<file path="src/rtl/lib_voq_pkg.sv">
// lib_voq_pkg: shared constants and helpers for the lib_voq_gen virtual output queue.
//   STALL_W    : width of each per-channel stall counter
//   cnt_width  : bits needed to hold an occupancy value of 0..DEPTH
//   is_onehot  : true when exactly one bit of a (zero-extended) vector is set
package lib_voq_pkg;

  localparam int STALL_W = 16;

  function automatic int cnt_width(input int depth);
    return $clog2(depth + 1);
  endfunction

  // Callers zero-extend their vector to 32 bits. Zero-extension does not
  // change how many bits are set.
  function automatic logic is_onehot(input logic [31:0] v);
    return (v != 32'd0) && ((v & (v - 32'd1)) == 32'd0);
  endfunction

endpackage

</file>
<file path="src/rtl/lib_voq_gen_if.sv">
// lib_voq_gen_if: upstream/arbiter-facing bus of the VOQ.
//   master : upstream link + arbiter side (drives data, write request, pop select)
//   slave  : the VOQ itself
// Vectors declared [0:M-1] carry channel 0 in their leftmost (MS) bit.
// o_count and o_stall_cnt are flat vectors with channel 0 in the MS field.
interface lib_voq_gen_if
  import lib_voq_pkg::*;
#(
  parameter int M     = 5,
  parameter int DEPTH = 4,
  parameter int WIDTH = 64
);
  localparam int CW = cnt_width(DEPTH);

  logic [WIDTH-1:0]     i_data;
  logic [0:M-1]         i_data_val;
  logic                 o_en;
  logic [WIDTH-1:0]     o_data;
  logic [0:M-1]         o_data_val;
  logic [0:M-1]         i_en;
  logic [M*CW-1:0]      o_count;
  logic [0:M-1]         o_near_full;
  logic [M*STALL_W-1:0] o_stall_cnt;

  modport master (
    output i_data, i_data_val, i_en,
    input  o_en, o_data, o_data_val, o_count, o_near_full, o_stall_cnt
  );

  modport slave (
    input  i_data, i_data_val, i_en,
    output o_en, o_data, o_data_val, o_count, o_near_full, o_stall_cnt
  );
endinterface

</file>
<file path="src/rtl/lib_voq_chan.sv">
// lib_voq_chan: one circular first-word-fall-through FIFO channel.
//   clk, reset_n : clock, asynchronous active-low reset
//   ce           : clock enable gating every state update
//   wr, din      : write request and data (refused when full)
//   rd           : pop request (ignored when empty)
//   dout         : head entry, combinational from the read pointer
//   count        : occupancy 0..DEPTH
//   full, empty, near_full : status derived from count only
module lib_voq_chan
  import lib_voq_pkg::*;
#(
  parameter int DEPTH     = 4,
  parameter int WIDTH     = 64,
  parameter int NEAR_FULL = 3
) (
  input  logic                        clk,
  input  logic                        reset_n,
  input  logic                        ce,
  input  logic                        wr,
  input  logic                        rd,
  input  logic [WIDTH-1:0]            din,
  output logic [WIDTH-1:0]            dout,
  output logic [cnt_width(DEPTH)-1:0] count,
  output logic                        full,
  output logic                        empty,
  output logic                        near_full
);
  localparam int CW = cnt_width(DEPTH);
  localparam int PW = $clog2(DEPTH);

  logic [WIDTH-1:0] mem [DEPTH];
  logic [PW-1:0]    wr_ptr_reg;
  logic [PW-1:0]    rd_ptr_reg;
  logic [CW-1:0]    count_reg;
  logic             do_wr;
  logic             do_rd;

  // Fullness is judged before this cycle's pop, so a write racing a pop on a
  // full channel is refused while the pop still happens.
  assign do_wr = ce & wr & ~full;
  assign do_rd = ce & rd & ~empty;

  always_ff @(posedge clk or negedge reset_n) begin
    if (!reset_n) begin
      wr_ptr_reg <= '0;
      rd_ptr_reg <= '0;
      count_reg  <= '0;
    end else begin
      // DEPTH is a power of two, so pointers wrap by natural overflow.
      if (do_wr) wr_ptr_reg <= wr_ptr_reg + PW'(1);
      if (do_rd) rd_ptr_reg <= rd_ptr_reg + PW'(1);
      count_reg <= count_reg + CW'(do_wr) - CW'(do_rd);
    end
  end

  // Storage is not reset; the pointers alone define what is valid.
  always_ff @(posedge clk) begin
    if (do_wr) mem[wr_ptr_reg] <= din;
  end

  assign dout      = mem[rd_ptr_reg];
  assign count     = count_reg;
  assign full      = (count_reg == CW'(DEPTH));
  assign empty     = (count_reg == '0);
  assign near_full = (count_reg >= CW'(NEAR_FULL));

endmodule

</file>
<file path="src/rtl/lib_voq_gen.sv">
// lib_voq_gen: M-channel virtual output queue between an upstream link and
// the switch arbiter of a router input port.
//   clk, reset_n : clock, asynchronous active-low reset
//   ce           : clock enable; o_en is forced low while ce=0
//   bus (slave)  : i_data/i_data_val write side, o_en upstream enable,
//                  i_en pop select, o_data head of the selected channel,
//                  o_data_val/o_count/o_near_full per-channel status,
//                  o_stall_cnt per-channel refused-write counters
// Optional feature macro: LIB_VOQ_STALL_CNT_EN enables the saturating stall
// counters; without it o_stall_cnt is tied to zero.
module lib_voq_gen
  import lib_voq_pkg::*;
#(
  parameter int M         = 5,
  parameter int DEPTH     = 4,
  parameter int WIDTH     = 64,
  parameter int NEAR_FULL = 3
) (
  input  logic          clk,
  input  logic          reset_n,
  input  logic          ce,
  lib_voq_gen_if.slave  bus
);
  localparam int CW = cnt_width(DEPTH);

  logic                 wr_ok;
  logic                 rd_ok;
  logic [0:M-1]         wr_vec;
  logic [0:M-1]         rd_vec;
  logic [0:M-1]         full_vec;
  logic [0:M-1]         empty_vec;
  logic [0:M-1]         near_full_vec;
  logic [WIDTH-1:0]     dout [M];
  logic [M*CW-1:0]      count_flat;
  logic [M*STALL_W-1:0] stall_flat;
  logic [WIDTH-1:0]     data_mux;

  // Zero or multi-hot vectors behave as "no request".
  assign wr_ok  = is_onehot(32'(bus.i_data_val));
  assign rd_ok  = is_onehot(32'(bus.i_en));
  // reset_n in the write gate keeps a write from landing while reset is held.
  assign wr_vec = (wr_ok && reset_n) ? bus.i_data_val : '0;
  assign rd_vec = rd_ok ? bus.i_en : '0;

  assign bus.o_en = reset_n & ce & wr_ok & (|(bus.i_data_val & ~full_vec));

  for (genvar gi = 0; gi < M; gi++) begin : g_chan
    lib_voq_chan #(
      .DEPTH     (DEPTH),
      .WIDTH     (WIDTH),
      .NEAR_FULL (NEAR_FULL)
    ) u_chan (
      .clk       (clk),
      .reset_n   (reset_n),
      .ce        (ce),
      .wr        (wr_vec[gi]),
      .rd        (rd_vec[gi]),
      .din       (bus.i_data),
      .dout      (dout[gi]),
      .count     (count_flat[(M-1-gi)*CW +: CW]),
      .full      (full_vec[gi]),
      .empty     (empty_vec[gi]),
      .near_full (near_full_vec[gi])
    );
  end

  // Output mux; with no valid select the bus is driven to zero.
  always_comb begin
    data_mux = '0;
    for (int i = 0; i < M; i++) begin
      if (rd_vec[i]) data_mux = dout[i];
    end
  end

`ifdef LIB_VOQ_STALL_CNT_EN
  for (genvar gi = 0; gi < M; gi++) begin : g_stall
    logic [STALL_W-1:0] stall_reg;
    always_ff @(posedge clk or negedge reset_n) begin
      if (!reset_n) begin
        stall_reg <= '0;
      end else if (ce && wr_vec[gi] && full_vec[gi] && (stall_reg != '1)) begin
        stall_reg <= stall_reg + STALL_W'(1);
      end
    end
    assign stall_flat[(M-1-gi)*STALL_W +: STALL_W] = stall_reg;
  end
`else
  assign stall_flat = '0;
`endif

  assign bus.o_data      = data_mux;
  assign bus.o_data_val  = ~empty_vec;
  assign bus.o_count     = count_flat;
  assign bus.o_near_full = near_full_vec;
  assign bus.o_stall_cnt = stall_flat;

endmodule

</file>
<file path="src/flat_wrapper.sv">
// flat-port wrapper written by rule: the top's interface ports become plain ports
module lib_voq_gen_flat import lib_voq_pkg::*;
#(
  parameter int M         = 5,
  parameter int DEPTH     = 4,
  parameter int WIDTH     = 64,
  parameter int NEAR_FULL = 3
)
  (clk, reset_n, ce, bus_i_data, bus_i_data_val, bus_i_en, bus_o_en, bus_o_data, bus_o_data_val, bus_o_count, bus_o_near_full, bus_o_stall_cnt);
  lib_voq_gen_if #(.M(M), .DEPTH(DEPTH), .WIDTH(WIDTH)) bus_i ();
  input  logic clk;
  input  logic reset_n;
  input  logic ce;
  input wire logic [$bits(bus_i.i_data)-1:0] bus_i_data;
  input wire logic [$bits(bus_i.i_data_val)-1:0] bus_i_data_val;
  input wire logic [$bits(bus_i.i_en)-1:0] bus_i_en;
  output wire logic [$bits(bus_i.o_en)-1:0] bus_o_en;
  output wire logic [$bits(bus_i.o_data)-1:0] bus_o_data;
  output wire logic [$bits(bus_i.o_data_val)-1:0] bus_o_data_val;
  output wire logic [$bits(bus_i.o_count)-1:0] bus_o_count;
  output wire logic [$bits(bus_i.o_near_full)-1:0] bus_o_near_full;
  output wire logic [$bits(bus_i.o_stall_cnt)-1:0] bus_o_stall_cnt;
  assign bus_i.i_data = bus_i_data;
  assign bus_i.i_data_val = bus_i_data_val;
  assign bus_i.i_en = bus_i_en;
  assign bus_o_en = bus_i.o_en;
  assign bus_o_data = bus_i.o_data;
  assign bus_o_data_val = bus_i.o_data_val;
  assign bus_o_count = bus_i.o_count;
  assign bus_o_near_full = bus_i.o_near_full;
  assign bus_o_stall_cnt = bus_i.o_stall_cnt;
  lib_voq_gen #(.M(M), .DEPTH(DEPTH), .WIDTH(WIDTH), .NEAR_FULL(NEAR_FULL)) u_core (.clk(clk), .reset_n(reset_n), .ce(ce), .bus(bus_i));
endmodule
</file>
<file path="config.mk">
export PLATFORM = asap7
export DESIGN_NAME = lib_voq_gen_flat
export DESIGN_NICKNAME = d
export VERILOG_FILES = /design/src/rtl/lib_voq_pkg.sv /design/src/rtl/lib_voq_gen_if.sv /design/src/rtl/lib_voq_chan.sv /design/src/rtl/lib_voq_gen.sv /design/src/flat_wrapper.sv
export SDC_FILE = /design/constraint.sdc
export NUM_CORES = 1
export LEC_CHECK = 0
export BUFFER_PORTS_ARGS = -buffer_cell BUFx4_ASAP7_75t_R
export CORE_ASPECT_RATIO = 1.1
export CORE_MARGIN = 1
export CORE_UTILIZATION = 40
export CORNER = WC
export CTS_BUF_LIST = BUFx16f_ASAP7_75t_R
export CTS_CLUSTER_DIAMETER = 8
export CTS_CLUSTER_SIZE = 40
export DETAILED_ROUTE_END_ITERATION = 6
export MAX_ROUTING_LAYER = M5
export SYNTH_ARGS = -nofsm -noshare
export SYNTH_HDL_FRONTEND = slang
export SYNTH_HIERARCHICAL = 1
export SYNTH_MINIMUM_KEEP_SIZE = 0
export SYNTH_SLANG_ARGS = --single-unit
</file>
<file path="constraint.sdc">
# times in ps, capacitances in fF
create_clock -name clk -period 570 [get_ports clk]
set_clock_uncertainty 5 [all_clocks]
set_input_delay 57 -clock clk [delete_from_list [all_inputs] [get_ports clk]]
set_output_delay 57 -clock clk [all_outputs]
set_load 2 [all_outputs]
</file>
==> results of run 1 <==
==> worst reg2reg max path, stage delays in order, from the launching register on <==
cell	delay [ps]
DFFASRHQNx1_ASAP7_75t_R	120
AND2x2_ASAP7_75t_R	55
OA211x2_ASAP7_75t_R	55
OR3x1_ASAP7_75t_R	51
OR2x2_ASAP7_75t_R	44
FAx1_ASAP7_75t_R	40
XNOR2x2_ASAP7_75t_R	65
XNOR2x2_ASAP7_75t_R	43
==> cells in the mapped netlist (all sizes together) <==
cell,instances,area [um2]
OA211,343,40.0
DFFASRHQN,35,13.3
AND3,16,1.41
NOR3,2,0.321
NAND2,345,30.8
AND4,11,1.20
FA,5,1.02
AO222,1,0.175
INV,696,30.5
NOR2,323,28.3
TIELO,1,0.0437
BUF,682,73.6
AO22,64,8.40
DFFHQN,1280,373
AND5,2,0.233
OR3,69,6.33
OR2,15,1.31
TIEHI,5,0.219
AO32,64,7.46
AO21,1910,180
AOI21,640,74.6
AND2,733,65.6
OAI21,20,2.33
XOR2,1,0.160
OAI22,1,0.146
OA21,12,1.22
XNOR2,35,5.69
==> path summary, 6_finish.rpt <==
path,startpoint,to,slack (ps)
max in group asynchronous,reset_n,u_core/g_chan[3].u_chan/rd_ptr_reg[1],379
setup reg to reg,u_core/g_chan[3].u_chan/count[1],u_core/g_chan[3].u_chan/count[2],52
hold reg to reg,u_core/g_chan[4].u_chan/mem[3][1],u_core/g_chan[4].u_chan/mem[3][1],92
min in group asynchronous,reset_n,u_core/g_chan[1].u_chan/count[0],38
hold / removal,bus_i_data[14],u_core/g_chan[2].u_chan/mem[0][14],16
setup / recovery,u_core/g_chan[1].u_chan/rd_ptr_reg[0],bus_o_data[49],-115
==> per-layer routing <==
metal | part of all wire (%) | track usage (%)
M2 | 38 | 27.9
M3 | 51 | 25.9
M4 | 8.8 | 2.57
M5 | 2.5 | 2.30
M6 | 0 | -
M7 | 0 | -
==> stage by stage <==
| stage | hold WS [ps] | worst slack, ps | TNS, ps | cells |
|---|---|---|---|---|
| 5_1_grt | 6.64 | -137 | -7839 | 8238 |
| 2_1_floorplan | 23.8 | 5.92 | 0 | 7420 |
| 4_1_cts | 0.122 | -133 | -7861 | 8207 |
| 3_5_place_dp | 57.1 | -45.7 | -12577 | 7814 |
| 6_report | 16.2 | -115 | -6365 | 8238 |
| 3_3_place_gp | 56.8 | -59.3 | -12632 | 7814 |
==> cells by family after synthesis <==
group	after synthesis	share of synthesized area [%]
compound gates	3055	33.2
xor+xnor	36	0.617
fa+ha+maj	5	0.108
buf+inv	1378	11.0
simple gates	1516	14.3
other cells	6	0.0277
flops	1315	40.8
==> layout make-up <==
class | instances | area, um2
Clock buffer | 118 | 37.8
Multi-Input combinational cell | 4612 | 458
Inverter | 696 | 31.0
Tap cell | 471 | 13.7
Timing Repair inverter | 1 | 0.0583
Fill cell | 11317 | 1310
Clock inverter | 81 | 14.0
Tie cell | 115 | 5.03
Sequential cell | 1315 | 387
Timing Repair Buffer | 829 | 101
==> what timing repair did <==
| item | in CTS | in global routing |
|---|---|---|
| setup buffers | 36 | 16 |
| cloned | 35 | 15 |
| gates resized for setup | 322 | 99 |
| hold buffers | 123 | 0 |
| endpoints found under the setup margin | 65 | 64 |
| pin swaps | 36 | 20 |
| endpoints found under the hold margin | 1034 | 0 |
==> report_power, final <==
group	switching, mW	leakage (nW)	total (mW)	internal (mW)
Clock	0.965	982	2.15	1.18
Sequential	0.199	3830	2.82	2.62
Combinational	1.55	10300	3.28	1.72
==> results.cfg, run 1 <==
[min_path]
worstHoldPathCells = 3
timing.hold.worst.class = input port to flop

[sta]
portion_of_the_clock_cycle_consumed_by_the_worst_path_in_the_final_layout_pct = 120
rsz0062_at_grt = yes
slew_headroom_pct = 10.8
post-route-min-period_ps = 685
setup_viol = 64
timing_worst_slew_pin_value_ps = 286
number_of_endpoints_with_negative_hold_slack_in_the_final_report = 0
max_freq_ghz = 1.46
final.setup.worst_slack_ps = -115
timing.final.max_slew_violations = 0

[drt]
drt_drc_violations_left = 0
routed_wire_length_per_instance_um = 3.29
detailroute.via_count = 67229
route.layer.m2.wl_um = 10300
drt.antenna.violating_nets = 0
first_pass_iters = 5
drt_iter0_drc = 1688
vias_per_cell = 8.16
finalWirelength_um = 27100
m3WireLength_um = 13700
routed-wl-m4_um = 2390

[critical_path]
start_kind = flop
cp_slowest_cell = DFFASRHQNx1_ASAP7_75t_R
cp_data_arrival_time_ps = 623
crit_path_end_kind = output pin
cell_depth_of_the_worst_setup_path = 8
critical_path.max_stage_delay_ps = 103
setup.worst_path.class = flop to output pin
cp_num_buf_inv = 4
critPathTopFamily = buffers and inverters
r2r.worst_path.cells = 7
crit_required_ps = 508
crit_path_cell_trace = BUFx6f, BUFx12f, BUFx4f, OA211x2, AO21x1, AO22x1, OR3x1, BUFx4
cp_max_fanout = 6

[layout]
stdcell_area_um2 = 1050
utilization_pct = 44.5
flow.area_growth_from_synthesis_pct = 10.5
largest_reg_flops = 1280
layout.nets = 7757
mostFrequentLayoutCell = DFFHQNx1_ASAP7_75t_R
number_of_diodes = 0
final_cell_mix = DFFHQNx1_ASAP7_75t_R (1,280), AO21x1_ASAP7_75t_R (1,015), AO21x2_ASAP7_75t_R (895)
post_route_cells_drive_above_1_share_pct = 40.2

[status]
violations = setup timing
outcome = finished with violations

[place]
port_buffers = 166
postPlaceCellArea_um2 = 959
finalWeightedCongestion = 0.643
detailed_place_hpwl_um = 17500

[clock_tree]
clk_root_buffer_cell = BUFx16f_ASAP7_75t_R
clock_latency_of_the_later_clocked_register_in_the_worst_skew_pair_ps = 138
clk_pin_slew_ps = 22
ctsLongestPathBuffers = 3
cts_buffers = 105
tritoncts_num_sinks = 1315
clock_tree_from_tritoncts = built
htree_levels = 3

[power]
power.static_leakage_nw = 15100
power_density_nw_per_um2 = 7880
report.power.total_mw = 8.25
max_vdd_drop_mv = 3.37

[yosys]
ys_seq_area_share_pct = 40.8
postSynthCellCount = 7311
synth-seq-cells = 1315
yosys_warnings = 38
netlist_area_um2 = 948
syn-mean-instance-area_um2 = 0.130
synth_cell_type_count = 40

[job]
maxCapViolations = 0

[global_route]
first_pass_grt_wire_length_um = 37900
overflow_left_after_global_routing = 0
grt_start_max_net_pins = 66
gr-usage-all-layers_pct = 15.8
grt_pass1_vias = 58939

[die]
fp.coreArea_um2 = 2350
core.rowCount = 188
initial_utilization_pct = 40.3
io-pin-count = 247
chipWidth_um = 48.4
die_h_um = 53.1
floorplan.die_area_um2 = 2570
Power figures use the tool's default switching activity.
==> inputs of run 2 (changes only) <==
--- a/config.mk
+++ b/config.mk
@@ -15,6 +15,8 @@
 export CTS_CLUSTER_SIZE = 40
 export DETAILED_ROUTE_END_ITERATION = 6
 export MAX_ROUTING_LAYER = M5
+export SKIP_CTS_REPAIR_TIMING = 1
+export SLEW_MARGIN = 5
 export SYNTH_ARGS = -nofsm -noshare
 export SYNTH_HDL_FRONTEND = slang
 export SYNTH_HIERARCHICAL = 1
==> results.cfg, run 2 (synthesized netlist as in run 1, its figures left out) <==
[place]
finalWeightedCongestion = 0.643
pre_cts_ws_ps = -45.7
detailed_place_hpwl_um = 17500
port_buffers = 166

[global_route]
gr-usage-all-layers_pct = 15.0
grt_start_max_net_pins = 66
first_pass_grt_wire_length_um = 36300
grt_pass1_vias = 57412
overflow_left_after_global_routing = 0

[job]
maxCapViolations = 0

[clock_tree]
cts_buffers = 105
htree_levels = 3
tritoncts_num_sinks = 1315
clk_root_buffer_cell = BUFx16f_ASAP7_75t_R
clock_tree_from_tritoncts = built
clock_latency_of_the_later_clocked_register_in_the_worst_skew_pair_ps = 138
clk_pin_slew_ps = 22
ctsLongestPathBuffers = 3

[critical_path]
start_kind = flop
reg2reg_from = u_core/g_chan[3].u_chan/count[1]
critical_path.max_stage_delay_ps = 110
crit_path_cell_trace = BUFx6f, BUFx3, NAND2x1, OA211x2, AO21x1, AO32x1, OR3x1, BUFx4
crit_path_end_kind = output pin
cp_data_arrival_time_ps = 640
r2r.worst_path.cells = 7
crit-reg2reg-capture = u_core/g_chan[3].u_chan/count[2]
cp_num_buf_inv = 3
cp_max_fanout = 14
critPathTopFamily = buffers and inverters
cp_slowest_cell = DFFASRHQNx1_ASAP7_75t_R
crit_required_ps = 508
worst_r2r_setup_slack_ps = 51
setup.worst_path.class = flop to output pin

[layout]
fillCellCount = 11332
post_route_cells_drive_above_1_share_pct = 39.1
flow.area_growth_from_synthesis_pct = 8.31
layout.nets = 7637
final_cell_mix = DFFHQNx1_ASAP7_75t_R (1,280), AO21x1_ASAP7_75t_R (1,015), AO21x2_ASAP7_75t_R (895)
number_of_diodes = 0
largest_reg_flops = 1280
mostFrequentLayoutCell = DFFHQNx1_ASAP7_75t_R

[power]
max_vdd_drop_mv = 3.40
power.static_leakage_nw = 14600
power_density_nw_per_um2 = 7760

[drt]
vias_per_cell = 8.08
drt_iter0_drc = 1608
routed-wl-m4_um = 2210
drt.antenna.violating_nets = 0
route.layer.m2.wl_um = 10100
detailroute.via_count = 65624
drt_drc_violations_left = 0
finalWirelength_um = 25900
routed_wire_length_per_instance_um = 3.19
first_pass_iters = 4
m3WireLength_um = 13100

[min_path]
worstHoldEndpoint = u_core/g_chan[3].u_chan/mem[0][40]
hp_start = bus_i_data[40]
timing.hold.worst.class = input port to flop
worstHoldPathCells = 3

[die]
core.rowCount = 188
chipWidth_um = 48.4
fp.coreArea_um2 = 2350
floorplan.die_area_um2 = 2570
die_h_um = 53.1
io-pin-count = 247
initial_utilization_pct = 40.3

[sta]
max_freq_ghz = 1.42
finalSetupTns_ps = -7013
rsz0062_at_grt = yes
timing.final.max_slew_violations = 0
setup_viol = 64
slew_headroom_pct = 7.67
portion_of_the_clock_cycle_consumed_by_the_worst_path_in_the_final_layout_pct = 123
timing_worst_slew_pin_value_ps = 295
post-route-min-period_ps = 702
number_of_endpoints_with_negative_hold_slack_in_the_final_report = 0
final.setup.worst_slack_ps = -132

[status]
violations = setup timing
outcome = finished with violations
## run 2: power breakdown
| part | switching, mW | leakage (nW) | internal [mW] |
|---|---|---|---|
| clock network | 0.964 | 982 | 1.18 |
| logic | 1.45 | 9820 | 1.54 |
| registers | 0.202 | 3830 | 2.62 |
## run 2: final cells by class
type	count	area, um2	share of cell area, %
clock inverter	81	14.0	1.36
timing repair buffer	709	81.1	7.90
timing repair inverter	1	0.0729	0.00710
multi-input combinational	4612	457	44.5
inverter	696	31.0	3.02
tie	115	5.03	0.490
tap	471	13.7	1.34
sequential	1315	387	37.7
clock buffer	118	37.8	3.69
## run 2: tightest hold or removal path: cells and delay by family
| family | cells | cell delay [ps] |
|---|---|---|
| compound gates | 1 | 40 |
| buf+inv | 2 | 77 |
## run 2: worst max-delay path by stage
stage / start / to / slack [ps] / depth (start not counted)
after floorplan: bus_i_data_val[4] / u_core/g_chan[4].u_chan/count[2] / 6 / 12
after global placement: bus_i_data_val[4] / u_core/g_chan[4].u_chan/count[2] / -59 / 12
after detailed placement: bus_i_data_val[0] / u_core/g_chan[4].u_chan/count[2] / -46 / 12
after CTS: u_core/g_chan[4].u_chan/rd_ptr_reg[0] / bus_o_data[49] / -154 / 8
after global routing: u_core/g_chan[0].u_chan/rd_ptr_reg[0] / bus_o_data[55] / -148 / 9
final: u_core/g_chan[4].u_chan/rd_ptr_reg[0] / bus_o_data[63] / -132 / 8
## run 2: metrics by stage
| stage | total power, mW | hold WS, ps | cells | cell area [um2] | util (%) |
|---|---|---|---|---|---|
| floorplan | 5.17 | 23.8 | 7420 | 952 | - |
| global placement | 5.68 | 56.8 | 7814 | 959 | 40.8 |
| detailed placement | 5.70 | 57.1 | 7814 | 959 | 40.8 |
| CTS | 7.80 | -107 | 8013 | 1010 | 43.0 |
| global route | 8.18 | 1.45 | 8118 | 1030 | 43.6 |
| finish | 7.97 | 11.9 | 8118 | 1030 | 43.6 |
## run 2: per-layer routing
metal	track usage (%)	part of all wire, %	vias to the layer above
M5	1.88	2.0	0
M2	27.1	39	36945
M4	2.16	8.5	392
M7	-	0	-
M6	-	0	0
M3	24.6	51	3582
M1	-	-	24705
==> inputs of run 3 (changes only) <==
--- a/config.mk
+++ b/config.mk
@@ -6,11 +6,11 @@
 export NUM_CORES = 1
 export LEC_CHECK = 0
 export BUFFER_PORTS_ARGS = -buffer_cell BUFx4_ASAP7_75t_R
+export CAP_MARGIN = 20
 export CORE_ASPECT_RATIO = 1.1
 export CORE_MARGIN = 1
 export CORE_UTILIZATION = 40
 export CORNER = WC
-export CTS_BUF_LIST = BUFx16f_ASAP7_75t_R
 export CTS_CLUSTER_DIAMETER = 8
 export CTS_CLUSTER_SIZE = 40
 export DETAILED_ROUTE_END_ITERATION = 6
==> results.cfg, run 3 (synthesized netlist as in run 1, its figures left out) <==
[status]
outcome = finished with violations
violations = setup timing

[power]
power.static_leakage_nw = 15000
max_vdd_drop_mv = 3.97
power_density_nw_per_um2 = 8200

[layout]
largest_reg_flops = 1280
flow.area_growth_from_synthesis_pct = 10.1
number_of_diodes = 0
finish.cell_count_without_fillers = 8134
layout.nets = 7653
utilization_pct = 44.4
post_route_cells_drive_above_1_share_pct = 39.2
stdcell_area_um2 = 1040
mostFrequentLayoutCell = DFFHQNx1_ASAP7_75t_R
final_cell_mix = DFFHQNx1_ASAP7_75t_R (1,280), AO21x1_ASAP7_75t_R (1,015), AO21x2_ASAP7_75t_R (895)

[critical_path]
setup.worst_path.class = flop to output pin
cp_max_fanout = 5
cp_data_arrival_time_ps = 636
crit_path_cell_trace = BUFx6f, BUFx6f, BUFx12f, BUFx12f, NAND2x1, OA211x2, AO21x1, AO22x1, OR3x2, BUFx4
start_kind = flop
crit-reg2reg-capture = u_core/g_chan[3].u_chan/count[2]
startpoint = u_core/g_chan[0].u_chan/rd_ptr_reg[0]
crit_path_end_kind = output pin
worst_r2r_setup_slack_ps = 54
crit_required_ps = 508
reg2reg_from = u_core/g_chan[3].u_chan/count[1]
critical_path.max_stage_delay_ps = 97
cp_slowest_cell = DFFASRHQNx1_ASAP7_75t_R
r2r.worst_path.cells = 7

[drt]
drt.antenna.violating_nets = 0
detailroute.via_count = 65953
vias_per_cell = 8.11
finalWirelength_um = 26200
routed_wire_length_per_instance_um = 3.22
drt_iter0_drc = 1672
drt_drc_violations_left = 0
first_pass_iters = 6

[sta]
timing_worst_slew_pin_value_ps = 291
rsz0062_at_grt = yes
portion_of_the_clock_cycle_consumed_by_the_worst_path_in_the_final_layout_pct = 123
finalHoldWorstSlack_ps = 8.64
timing.final.max_slew_violations = 0
finalSetupTns_ps = -7457
slew_headroom_pct = 9.12
post-route-min-period_ps = 698
max_freq_ghz = 1.43
final.setup.worst_slack_ps = -128
number_of_endpoints_with_negative_hold_slack_in_the_final_report = 0
setup_viol = 65

[global_route]
grt_pass1_vias = 57461
overflow_left_after_global_routing = 0
gr-usage-all-layers_pct = 15.0
grt_start_max_net_pins = 66
first_pass_grt_wire_length_um = 36300

[die]
fp.coreArea_um2 = 2350
io-pin-count = 247
core.rowCount = 188
die_h_um = 53.1
chipWidth_um = 48.4
initial_utilization_pct = 40.3
floorplan.die_area_um2 = 2570

[min_path]
worstHoldEndpoint = u_core/g_chan[4].u_chan/mem[0][40]
worstHoldPathCells = 3
timing.hold.worst.class = input port to flop
hp_start = bus_i_data[40]

[clock_tree]
clock_latency_of_the_later_clocked_register_in_the_worst_skew_pair_ps = 145
clk_root_buffer_cell = BUFx16f_ASAP7_75t_R
clk_pin_slew_ps = 22
clock_tree_from_tritoncts = built
ctsLongestPathBuffers = 3
htree_levels = 3
tritoncts_num_sinks = 1315
cts_buffers = 105

[place]
port_buffers = 166
post-place-cells = 7814
postPlaceCellArea_um2 = 959
detailed_place_hpwl_um = 17500
finalWeightedCongestion = 0.643

[job]
maxCapViolations = 0
[run 3: power breakdown]
group	switching, mW	internal (mW)	total (mW)
Clock	0.966	1.71	2.68
Combinational	1.46	1.58	3.05
Sequential	0.210	2.61	2.83
[run 3: per-stage QoR]
| stage | setup slack, ps | power, mW |
|---|---|---|
| after global placement | -59.3 | 5.68 |
| after global routing | -150 | 8.77 |
| after floorplan | 5.92 | 5.17 |
| final | -128 | 8.56 |
| after detailed placement | -45.7 | 5.70 |
| after CTS | -156 | 8.33 |
[run 3: routing by layer]
layer,global-route usage (%),wire length [um],vias to the layer above
M1,-,-,24736
M2,27.1,10200,37199
M3,24.7,13200,3618
M4,2.11,2230,400
M5,1.92,553,0
M6,-,0,0
M7,-,0,-
[run 3: critical path, delay by kind of cell (launching register included)]
kind	cells	cell delay (ps)
buffers and inverters	5	185
AO/OA/AOI/OAI	3	134
flip-flops	1	97
AND/OR/NAND/NOR	2	66
[run 3: worst max-delay path by stage]
stage / endpoint / slack, ps
after floorplan: u_core/g_chan[4].u_chan/count[2] / 6
after global placement: u_core/g_chan[4].u_chan/count[2] / -59
after detailed placement: u_core/g_chan[4].u_chan/count[2] / -46
after CTS: bus_o_data[28] / -156
after global routing: bus_o_data[27] / -150
final: bus_o_data[59] / -128
[run 3: cell type report]
class                      instances  area [um2]
clock buffer                     134        52.7
clock inverter                    65        13.2
fill                           11239        1310
inverter                         696        30.9
multi-input combinational       4612         457
sequential                      1315         387
tap                              471        13.7
tie                              115        5.03
timing repair buffer             725        84.8
timing repair inverter             1      0.0729
